File: src/rtl/traffic_pkg.sv
// Shared types and default interval lengths for the traffic controller.
package traffic_pkg;

  typedef enum logic [2:0] {
    RED    = 3'b001,
    YELLOW = 3'b010,
    GREEN  = 3'b100
  } lights_e;

  typedef enum logic [3:0] {
    LIGHT_1 = 4'b0001,
    LIGHT_2 = 4'b0010,
    LIGHT_3 = 4'b0100,
    LIGHT_4 = 4'b1000
  } state_e;

  localparam int DEFAULT_SHORT_S  = 10;
  localparam int DEFAULT_LONG_S   = 60;
  localparam int DEFAULT_YELLOW_S = 3;

endpackage

File: src/rtl/tick_prescaler.sv
// Free-running divide-by-CLK_HZ counter; tick marks the last cycle of each second.
module tick_prescaler #(
  parameter int CLK_HZ = 50_000_000
) (
  input  logic clk,
  input  logic rst_n,
  input  logic en,
  input  logic clr,
  output logic tick
);

  localparam int W = (CLK_HZ > 1) ? $clog2(CLK_HZ) : 1;
  localparam logic [W-1:0] LAST = W'(CLK_HZ - 1);

  logic [W-1:0] cnt_q, cnt_d;

  assign tick = en && (cnt_q == LAST);

  always_comb begin
    cnt_d = cnt_q;
    if (clr)      cnt_d = '0;
    else if (en)  cnt_d = tick ? '0 : cnt_q + 1'b1;
  end

  always_ff @(posedge clk or negedge rst_n) begin
    if (!rst_n) cnt_q <= '0;
    else        cnt_q <= cnt_d;
  end

endmodule

File: src/rtl/phase_timer.sv
// Per-phase seconds timer with done pulse and four-approach lamp driver.
module phase_timer
  import traffic_pkg::*;
#(
  parameter int CLK_HZ   = 50_000_000,
  parameter int SHORT_S  = DEFAULT_SHORT_S,
  parameter int LONG_S   = DEFAULT_LONG_S,
  parameter int YELLOW_S = DEFAULT_YELLOW_S
) (
  input  logic       clk,
  input  logic       rst_n,
  input  logic [3:0] current_state,
  input  logic       short_counter,
  input  logic       long_counter,
  output logic       counter_done,
  output logic [6:0] remaining_s,
  output logic [2:0] o_light_1,
  output logic [2:0] o_light_2,
  output logic [2:0] o_light_3,
  output logic [2:0] o_light_4
);

  localparam logic [6:0] SHORT_L  = 7'(SHORT_S);
  localparam logic [6:0] LONG_L   = 7'(LONG_S);
  localparam logic [6:0] YELLOW_L = 7'(YELLOW_S);

  logic [3:0] prev_q;
  logic       first_q;
  logic       running_q, running_d;
  logic [6:0] rem_q, rem_d;
  logic       valid, entry, tick;
  logic [3:0] lit;
  lights_e    lamp_on;

  assign valid = $onehot(current_state);
  assign entry = first_q || (current_state != prev_q);

  tick_prescaler #(.CLK_HZ(CLK_HZ)) u_prescaler (
    .clk   (clk),
    .rst_n (rst_n),
    .en    (running_q),
    .clr   (entry || !valid),
    .tick  (tick)
  );

  // Reload on entry outranks a coinciding final tick, so the aborted count never pulses.
  always_comb begin
    running_d = running_q;
    rem_d     = rem_q;
    if (!valid) begin
      running_d = 1'b0;
      rem_d     = '0;
    end else if (entry) begin
      if (long_counter) begin
        running_d = 1'b1;
        rem_d     = LONG_L;
      end else if (short_counter) begin
        running_d = 1'b1;
        rem_d     = SHORT_L;
      end else begin
        running_d = 1'b0;
        rem_d     = '0;
      end
    end else if (tick) begin
      rem_d = rem_q - 7'd1;
      if (rem_q == 7'd1) running_d = 1'b0;
    end
  end

  always_ff @(posedge clk or negedge rst_n) begin
    if (!rst_n) begin
      prev_q    <= 4'b0001;
      first_q   <= 1'b1;
      running_q <= 1'b0;
      rem_q     <= '0;
    end else begin
      prev_q    <= current_state;
      first_q   <= 1'b0;
      running_q <= running_d;
      rem_q     <= rem_d;
    end
  end

  // Pulse coincides with the expiring tick so the upstream FSM advances on that same edge.
  assign counter_done = valid && !entry && tick && (rem_q == 7'd1);
  assign remaining_s  = rem_q;

  assign lit     = (valid && running_q) ? current_state : 4'b0000;
  assign lamp_on = (rem_q > YELLOW_L) ? GREEN : YELLOW;

  assign o_light_1 = lit[0] ? lamp_on : RED;
  assign o_light_2 = lit[1] ? lamp_on : RED;
  assign o_light_3 = lit[2] ? lamp_on : RED;
  assign o_light_4 = lit[3] ? lamp_on : RED;

endmodule
File: config.mk
export PLATFORM = asap7
export DESIGN_NAME = phase_timer
export DESIGN_NICKNAME = d
export VERILOG_FILES = /design/src/rtl/traffic_pkg.sv /design/src/rtl/tick_prescaler.sv /design/src/rtl/phase_timer.sv
export SDC_FILE = /design/constraint.sdc
export NUM_CORES = 1
export LEC_CHECK = 0
export BUFFER_PORTS_ARGS = -buffer_cell BUFx2_ASAP7_75t_R
export CORE_MARGIN = 2
export CORE_UTILIZATION = 64
export CORNER = TC
export DETAILED_ROUTE_END_ITERATION = 12
export PLACE_DENSITY = 0.87
export SETUP_SLACK_MARGIN = 30.0
export SYNTH_ARGS = -nofsm -noshare
export SYNTH_HDL_FRONTEND = slang
export SYNTH_SLANG_ARGS = --single-unit
File: constraint.sdc
# times in ps, capacitances in fF
create_clock -name clk -period 810 [get_ports clk]
set_input_delay 40.5 -clock clk [delete_from_list [all_inputs] [get_ports clk]]
set_output_delay 40.5 -clock clk [all_outputs]
set_load 0.5 [all_outputs]
==> results of run 1 <==
-- per-layer routing --
metal | vias up | wire length (um)
M1 | 1010 | -
M2 | 1446 | 234
M3 | 199 | 342
M4 | 33 | 70
M5 | 0 | 20
M6 | 0 | 0
M7 | - | 0
-- report_power, final --
part	leakage [uW]	total, uW	switching (uW)	internal (uW)
registers	0.00572	35.2	1.30	33.9
logic	0.0243	13.4	7.70	5.70
clock network	0.000597	28.0	20.1	7.93
total	0.0306	76.7	29.1	47.5
-- flip-flops by register name, indices dropped and copies added (netlist names) --
signal             count
prev_q                 4
first_q                1
running_q              1
remaining_s            7
u_prescaler.cnt_q     26
-- logic make-up after synthesis --
family | after synthesis | share of synthesized area
xor gates and xnor gates | 14 | 0.0616
DFF | 39 | 0.406
buffers and inverters | 43 | 0.0648
other | 2 | 0.00240
AOI/OAI and AO/OA | 60 | 0.187
and+or+nand+nor | 106 | 0.278
-- worst max path at each step --
stage,endpoint,slack (ps),cells after the start
3_5_place_dp,u_prescaler.cnt_q[15]$_DFFE_PN0P_,405,7
4_1_cts,counter_done,390,6
6_report,counter_done,391,6
2_1_floorplan,u_prescaler.cnt_q[23]$_DFFE_PN0P_,467,6
3_3_place_gp,u_prescaler.cnt_q[15]$_DFFE_PN0P_,409,7
5_1_grt,counter_done,377,6
-- layout make-up --
cell class              instances  share of cell area
clock buffers                   5             0.00880
clock inverters                 3             0.00563
inverters                      29              0.0306
multi-input cells             180               0.463
flip-flops and latches         39               0.357
well taps                      54              0.0380
tie cells                      40              0.0422
repair buffers                 31              0.0545
-- timing repair --
action                                 CTS  global route
setup endpoints to repair                0             0
setup buffers                            0             0
endpoints found under the hold margin    4             0
hold buffers                             4             0
-- cells in the final DEF, fill, tap and decap left out, types with 5 or more instances in the layout --
master	count
DFFASRHQNx1	39
OR4x1	5
AND3x1	23
AO21x1	11
OR2x2	5
XNOR2x2	10
AND5x1	5
NOR2x1	9
AND4x1	5
AND2x2	14
BUFx2	36
TIEHIx1	39
OAI21x1	11
OR3x1	18
NAND2x1	7
OA211x2	8
OA21x2	20
INVx1	29
-- per-stage QoR --
stage / power (uW) / instances
final: 76.7 / 381
after global routing: 80.3 / 381
after CTS: 77.1 / 381
after floorplan: 46.8 / 302
after detailed placement: 49.5 / 369
after global placement: 49.4 / 369
==> key figures, run 1 <==
Global routing
  – M2 usage: 0.138
  – Vias in the first global route: 2405
  – Global-route wire length before repair: 1120 um
  – Grt ovf: 0
  – All-layer global routing usage: 0.0622
  – M3 Resource Use GR: 0.127
  – GR Util M4: 0.0177
  – Largest net degree at the start of global routing: 40
  – Busiest layer in global routing: M2

Floorplanning
  – Initial Util: 0.671
  – # rows: 27
  – Die Ht: 11.5 um
  – DIE WIDTH: 11.5 um
  – Die area: 133 um2
  – Core area: 54.3 um2
  – Ports: 28

Critical path
  – Critical path's top delay family: simple AND/OR/NAND/NOR gates
  – CP peak stage delay: 85 ps
  – Critical Path AT: 378 ps
  – Reg2reg path depth: 5
  – Worst-path cell chain: OR4x2 -> NOR2x1 -> AND4x1 -> AND4x1 -> AND2x2 -> BUFx2
  – Setup CP Type: reg -> out
  – Crit path top cell by count: AND4x1
  – Worst path slowest cell: DFFASRHQNx1
  – Critical Path Start: u_prescaler.cnt_q[0]$_DFFE_PN0P_
  – Register-to-Register Setup Slack: 404 ps
  – Worst r2r dst: u_prescaler.cnt_q[7]$_DFFE_PN0P_
  – Worst setup EP type: output port
  – Reg2reg start: u_prescaler.cnt_q[0]$_DFFE_PN0P_
  – Buf/Inv on CP: 1
  – Worst Path Required: 770 ps
  – Crit path launch type: register
  – Worst-path fanout max: 8

Min path
  – Hold crit path type: in -> reg
  – Hold-critical path depth: 2
  – Hold Path Sink: prev_q[1]$_DFF_PN0_
  – HP Start: current_state[1]

Place
  – Detailed Place HPWL: 509 um
  – Dpl ws: 405 ps
  – Post-placement cell area: 40.5 um2
  – I/O Buffers: 27
  – GP Congestion: 0.562

STA
  – Final min period: 419 ps
  – Setup TNS: 0 ps
  – WHS: 6.92 ps
  – Final worst-path cycle share: 0.517
  – Final Max Slew Viols: 0
  – RSZ-0062 raised after global routing: no
  – Fmax: 2390 MHz
  – Post-route worst setup slack: 391 ps
  – Normalized max-slew margin: 0.481
  – Least-Margin Pin Slew: 166 ps
  – Final Hold Viols: 0
  – Final setup vio count: 0
  – Clock skew: 6.37 ps

Clock tree
  – Clock-pin transition on the worst setup and hold timing paths: 39 ps
  – Htree depth: 2
  – Clk Latency, worst-skew pair: 56 ps
  – CTS tree: done
  – Clk sinks: 39
  – Post-cts sizing count: 0
  – Clk root buf: BUFx2
  – Maximum buffer depth of the clock tree: 2
  – CTS Buf Count: 5

Synthesis
  – Yosys top cell area share: 0.406
  – Post-Syn Area: 36.4 um2
  – FF+latch count, synth: 39
  – Post-Syn Area per Cell: 0.138 um2
  – Post-Syn Instances: 264
  – Yosys warning count: 1
  – FFs w/ async S/R, synth: 1.00
  – Count leader, synth: DFFASRHQNx1
  – Top_reg_cell synth: DFFASRHQNx1
  – Synth area leader: DFFASRHQNx1
  – Top post-synthesis cells by area: DFFASRHQNx1 (41%), OA21x2 (5.6%), AND3x1 (5.5%)
  – Post-synth top cells: DFFASRHQNx1 (39), INVx1 (29), AND3x1 (23)
  – Number of distinct library cells after synthesis: 32
  – Sequential-to-total area share from yosys stat: 0.406

Detailed routing
  – DRC errors left: 0
  – Final wirelength: 669 um
  – Total number of vias: 2688
  – DR WL/cell: 1.76 um
  – Vias per cell: 7.06
  – Initial drt markers: 103
  – Pre-antenna DRT Iters: 4
  – Antenna Violating Nets Remaining: 0

Cells and area
  – Multi-input logic area: 19.2 um2
  – ANT cells: 0
  – NumNets Final: 334
  – Final instance area: 41.4 um2
  – Area delta synth->final: 13.7%
  – Register Area: 14.8 um2
  – Filler Cell Count: 273
  – Fraction of layout instances using a drive strength above 1: 0.343
  – Finished Core Util: 0.763

Flow run
  – Max Cap Viol: 0

Power and ir drop
  – Peak supply drop: 0.567 mV
  – PwrDens: 1850 mW/mm2
  – P_leak: 0.0306 uW

Status
  – Outcome: finished, final reports clean
Power figures use the tool's default switching activity.
==> run 2, diff against run 1 <==
--- a/config.mk
+++ b/config.mk
@@ -5,12 +5,13 @@
 export SDC_FILE = /design/constraint.sdc
 export NUM_CORES = 1
 export LEC_CHECK = 0
+export ABC_AREA = 1
 export BUFFER_PORTS_ARGS = -buffer_cell BUFx2_ASAP7_75t_R
 export CORE_MARGIN = 2
-export CORE_UTILIZATION = 64
+export CORE_UTILIZATION = 61
 export CORNER = TC
 export DETAILED_ROUTE_END_ITERATION = 12
-export PLACE_DENSITY = 0.87
+export PLACE_DENSITY = 0.83
 export SETUP_SLACK_MARGIN = 30.0
 export SYNTH_ARGS = -nofsm -noshare
 export SYNTH_HDL_FRONTEND = slang
==> constraint.sdc (replaced) <==
# times in ps, capacitances in fF
create_clock -name clk -period 390 [get_ports clk]
set_input_delay 19.5 -clock clk [delete_from_list [all_inputs] [get_ports clk]]
set_output_delay 19.5 -clock clk [all_outputs]
set_load 0.5 [all_outputs]
==> run 2 against run 1 <==
  * Utilization shrank 2.3 points
  * Via count is 8.0% higher
  * Final area is 22% higher
  * Sequential share of layout area decreased by 6.4 points
  * Clock-buffer cell count unchanged
  * Non-clock buffer count grew 14
  * First-iteration DRC count is 12% higher
  * Global-route usage shrank 0.13 points
  * Sequential cell count is the same
  * Power is 140% higher
  * Critical path type unchanged
  * Largest cell class unchanged
  * Highest routed layer unchanged
==> key figures, run 2 <==
Clock tree
  – CTS tree: done
  – Clock-pin transition on the worst setup and hold timing paths: 41 ps
  – Clk Latency, worst-skew pair: 56 ps
  – Maximum buffer depth of the clock tree: 2
  – CTS Buf Count: 5
  – Clk root buf: BUFx2
  – Clk sinks: 39
  – Htree depth: 2

STA
  – Final Hold Viols: 0
  – RSZ-0062 raised after global routing: no
  – Normalized max-slew margin: 0.422
  – Fmax: 2890 MHz
  – Clock skew: 6.16 ps
  – Final worst-path cycle share: 0.887
  – Least-Margin Pin Slew: 185 ps
  – Final Max Slew Viols: 0
  – Setup TNS: 0 ps
  – Final setup vio count: 0
  – Final min period: 346 ps

Cells and area
  – Filler Cell Count: 373
  – Top reg by flops: u_prescaler.cnt_q
  – Area delta synth->final: 14.4%
  – Fraction of layout instances using a drive strength above 1: 0.322
  – Commonest non-fill, non-tap cell in the layout: BUFx2
  – Final std cells w/o fill: 470
  – Largest register FFs: 26
  – NumNets Final: 417
  – ANT cells: 0
  – Most frequent cells in the layout: BUFx2 (43), INVx1 (40), DFFASRHQNx1 (39), TIEHIx1 (39), NOR2x1 (33)
  – Multi-input logic area: 26.0 um2
  – Register Area: 14.8 um2

Critical path
  – Worst-path fanout max: 5
  – Worst path slowest cell: DFFASRHQNx1
  – Critical Path AT: 326 ps
  – Worst r2r dst: remaining_s[5]$_DFFE_PN0P_
  – Setup CP Type: reg -> out
  – Worst setup EP type: output port
  – Worst-path cell chain: NOR2x1 -> AND3x1 -> NAND3x1 -> NOR2x1 -> AND3x1 -> AND2x2 -> BUFx2
  – Critical path's top delay family: simple AND/OR/NAND/NOR gates
  – Buf/Inv on CP: 1
  – Reg2reg start: u_prescaler.cnt_q[9]$_DFFE_PN0P_
  – Worst Path Required: 371 ps
  – Register-to-Register Setup Slack: 53 ps
  – CP Capture Point: counter_done
  – Reg2reg path depth: 9
  – Crit path launch type: register
  – Critical Path Start: u_prescaler.cnt_q[13]$_DFFE_PN0P_
  – Cell count along the critical path: 7
  – CP peak stage delay: 78 ps

Power and ir drop
  – Total power: 181 uW
  – P_leak: 0.0372 uW
  – Peak supply drop: 1.18 mV
  – PwrDens: 3600 mW/mm2

Floorplanning
  – Die Ht: 12.5 um
  – Initial Util: 0.646
  – Core area: 68.2 um2
  – Ports: 28
  – # rows: 30
  – DIE WIDTH: 12.5 um
  – Die area: 156 um2

Synthesis
  – Post-synth top cells: INVx1 (40), DFFASRHQNx1 (39), NOR2x1 (33)
  – Post-Syn Area: 44.1 um2
  – Count leader, synth: INVx1
  – Top_reg_cell synth: DFFASRHQNx1
  – Yosys top cell area share: 0.335
  – Top post-synthesis cells by area: DFFASRHQNx1 (34%), AOI21x1 (6.9%), NOR2x1 (6.5%)
  – Post-Syn Instances: 326
  – Yosys warning count: 1
  – Sequential-to-total area share from yosys stat: 0.335
  – Post-Syn Area per Cell: 0.135 um2
  – FF+latch count, synth: 39
  – FFs w/ async S/R, synth: 1.00
  – Number of distinct library cells after synthesis: 30
  – Synth area leader: DFFASRHQNx1

Place
  – GP Congestion: 0.521
  – DP Cell Count: 449
  – Detailed Place HPWL: 601 um
  – I/O Buffers: 27

Status
  – Outcome: finished, final reports clean

Detailed routing
  – Antenna Violating Nets Remaining: 0
  – Total number of vias: 2903
  – Final wirelength: 749 um
  – Pre-antenna DRT Iters: 4
  – Initial drt markers: 115
  – DR WL/cell: 1.59 um
  – Vias per cell: 6.18
  – DRC errors left: 0

Global routing
  – Vias in the first global route: 2706
  – All-layer global routing usage: 0.0609
  – Largest net degree at the start of global routing: 40
  – Grt ovf: 0
  – Global-route wire length before repair: 1250 um

Min path
  – Hold crit path type: in -> reg

Flow run
  – Max Cap Viol: 0
-- run 2: what timing repair did --
action,in CTS,in global routing
setup endpoints to repair,1,1
endpoints found under the hold margin,42,1
setup buffers,1,1
hold buffers,10,1
resized for setup,0,1
-- run 2: layout make-up --
class,instances,area share
clock buffer,5,0.00723
tap,60,0.0347
tie,40,0.0347
multi-input combinational,234,0.516
inverter,44,0.0408
timing repair buffer,45,0.0694
sequential,39,0.293
clock inverter,3,0.00462
-- run 2: metrics by stage --
step	hold slack, ps	area (um2)	utilization	setup slack, ps
after global placement	34.9	48.9	0.716	55.0
after global routing	0.359	50.4	0.739	30.3
after floorplan	-7.17	45.8	-	98.1
after detailed placement	34.8	48.9	0.716	47.4
final	3.11	50.4	0.739	44.2
after CTS	2.99	50.3	0.737	43.0
-- run 2: cells by family (layout without fill, tap and decap cells) --
logic type             Yosys count  count (layout)  share of synthesized area
XOR/XNOR                         8               8                     0.0291
AO/OA/AOI/OAI                   55              55                      0.143
AND/OR/NAND/NOR                171             171                      0.417
flip-flops                      39              39                      0.335
other                            2              40                    0.00198
buffers and inverters           51              97                     0.0734
-- run 2: worst min-delay path, cell delays in order --
cell	delay, ps
BUFx2	15
BUFx2	25
BUFx2	22
-- run 2: how the worst min path moves through the flow --
stage,startpoint,endpoint,slack [ps],depth (start not counted)
after CTS,short_counter,running_q$_DFFE_PN0P_,3,4
after global routing,current_state[1],prev_q[1]$_DFF_PN0_,0.4,3
after global placement,current_state[2],prev_q[2]$_DFF_PN0_,35,1
after detailed placement,current_state[1],prev_q[1]$_DFF_PN0_,35,1
after floorplan,rst_n,first_q$_DFF_PN1_,-7,0
final,current_state[2],prev_q[2]$_DFF_PN0_,3,3
-- run 2: power by group --
part / total, uW / switching [uW] / internal [uW]
Clock: 58.8 / 42.3 / 16.5
Combinational: 46.9 / 28.3 / 18.6
Sequential: 75.7 / 2.86 / 72.8
-- run 2: metal layers --
layer | global-route usage | vias to the layer above | routed length, um
M7 | 0 | - | 0
M6 | 0 | 0 | 0
M5 | 0.0133 | 0 | 18
M4 | 0.0138 | 18 | 62
M3 | 0.129 | 148 | 393
M2 | 0.137 | 1581 | 274
M1 | - | 1156 | -
==> run 3, diff against run 2 <==
--- a/config.mk
+++ b/config.mk
@@ -10,6 +10,7 @@
 export CORE_MARGIN = 2
 export CORE_UTILIZATION = 61
 export CORNER = TC
+export CTS_BUF_LIST = BUFx8_ASAP7_75t_R BUFx16f_ASAP7_75t_R
 export DETAILED_ROUTE_END_ITERATION = 12
 export PLACE_DENSITY = 0.83
 export SETUP_SLACK_MARGIN = 30.0
==> run 3 against run 2 <==
  * Sequential power increased by 2%
  * Register-to-register slack better by 3 ps
  * Fmax up 0.85%
  * Global-route usage is 0.14 points higher
  * Utilization increased by 0.41 points
==> key figures, run 3 (synthesized netlist as in run 2, its figures left out) <==
Global routing
  – Vias in the first global route: 2708
  – Grt ovf: 0
  – Largest net degree at the start of global routing: 40
  – All-layer global routing usage: 0.0623
  – Global-route wire length before repair: 1270 um

Cells and area
  – Final instance area: 50.7 um2
  – NumNets Final: 414
  – ANT cells: 0
  – Commonest non-fill, non-tap cell in the layout: INVx1
  – Most frequent cells in the layout: INVx1 (40), DFFASRHQNx1 (39), TIEHIx1 (39)
  – Top reg by flops: u_prescaler.cnt_q
  – Largest register FFs: 26
  – Area delta synth->final: 15.0%
  – Fraction of layout instances using a drive strength above 1: 0.314

Power and ir drop
  – Peak supply drop: 1.52 mV
  – P_leak: 0.0378 uW
  – PwrDens: 4240 mW/mm2

STA
  – Final Hold Viols: 0
  – Setup TNS: 0 ps
  – Final worst-path cycle share: 0.879
  – Final Max Slew Viols: 0
  – Normalized max-slew margin: 0.441
  – Fmax: 2920 MHz
  – Final setup vio count: 0
  – Least-Margin Pin Slew: 179 ps
  – Final min period: 343 ps
  – Clock skew: 2.68 ps
  – RSZ-0062 raised after global routing: no

Critical path
  – Critical Path AT: 323 ps
  – Crit path launch type: register
  – Worst-path fanout max: 5
  – Worst setup EP type: output port
  – Worst Path Required: 371 ps
  – CP peak stage delay: 77 ps
  – Worst-path cell chain: NOR2x2 -> AND3x1 -> NAND3x1 -> NOR2x1 -> AND3x1 -> AND2x2 -> BUFx2
  – Setup CP Type: reg -> out
  – Worst path slowest cell: DFFASRHQNx1
  – Crit path top cell by count: AND3x1

Flow run
  – Max Cap Viol: 0

Detailed routing
  – Pre-antenna DRT Iters: 4
  – Total number of vias: 2840
  – DR WL/cell: 1.64 um
  – Final wirelength: 765 um
  – Initial drt markers: 90
  – Vias per cell: 6.08
  – Antenna Violating Nets Remaining: 0
  – DRC errors left: 0

Floorplanning
  – Die Ht: 12.5 um
  – Core area: 68.2 um2
  – # rows: 30
  – Die area: 156 um2
  – DIE WIDTH: 12.5 um
  – Ports: 28
  – Initial Util: 0.646

Place
  – Detailed Place HPWL: 601 um
  – Post-placement cell area: 48.9 um2
  – I/O Buffers: 27
  – GP Congestion: 0.521

Clock tree
  – CTS tree: done
  – CTS Buf Count: 5
  – Clk root buf: BUFx8
  – Htree depth: 2
  – Clk Latency, worst-skew pair: 48 ps
  – Clock-pin transition on the worst setup and hold timing paths: 16 ps
  – Maximum buffer depth of the clock tree: 2
  – Clk sinks: 39

Status
  – Outcome: finished, final reports clean

Min path
  – Hold crit path type: in -> async
## run 3: cell types whose count changed in the layout (fill, tap and decap cells not counted), sizes merged
| cell | delta |
|---|---|
| BUF | -3 |
## run 3: layout make-up
cell class                 count  area [um2]
tie                           40        1.75
fill                         359        17.5
tap                           60        1.75
multi-input combinational    234        26.0
inverter                      44        2.06
sequential                    39        14.8
timing repair buffer          42        3.28
clock buffer                   5       0.875
clock inverter                 3       0.233
## run 3: worst max-delay path: cells and delay by family, from the launching register on
family,cells,cell delay [ps]
and+or+nand+nor,6,180
DFF,1,77
buffers and inverters,1,17
## run 3: power by group
part           internal (uW)  switching (uW)  total, uW
combinational           18.9            28.1       47.0
sequential              73.7            3.19       76.9
clock                   47.0            44.2       91.2
## run 3: metrics by stage
step	utilization	hold slack (ps)	total power, uW	cells	setup slack [ps]
CTS	0.741	4.55	214	465	40.7
floorplan	-	-7.17	113	364	98.1
finish	0.743	1.70	215	467	47.1
global route	0.743	4.74	223	467	35.6
detailed placement	0.716	34.8	123	449	47.4
global placement	0.716	34.9	122	449	55.0
## run 3: path summary, 6_finish.rpt
check,from,endpoint,slack [ps],cells past startpoint
worst min-delay path,rst_n,u_prescaler.cnt_q[22]$_DFFE_PN0P_,2,1
min in group clk,long_counter,remaining_s[1]$_DFFE_PN0P_,13,4
worst max-delay path,u_prescaler.cnt_q[0]$_DFFE_PN0P_,counter_done,47,7
max in group asynchronous,rst_n,first_q$_DFF_PN1_,309,1
worst max register to register,u_prescaler.cnt_q[0]$_DFFE_PN0P_,remaining_s[5]$_DFFE_PN0P_,56,8
worst min register to register,u_prescaler.cnt_q[7]$_DFFE_PN0P_,u_prescaler.cnt_q[7]$_DFFE_PN0P_,64,1
## run 3: routing by layer
metal	vias to the layer above	wire, um	GRT usage
M1	1150	-	-
M2	1523	268	0.138
M3	145	400	0.132
M4	22	74	0.0156
M5	0	21	0.0157
M6	0	0	0
M7	-	0	0
## run 3: repair_timing
| action | 4_1_cts | 5_1_grt |
|---|---|---|
| endpoints found under the hold margin | 4 | 0 |
| hold buffers | 8 | 0 |
| endpoints found under the setup margin | 0 | 1 |
| resized for setup | 0 | 0 |
| setup buffers | 0 | 2 |
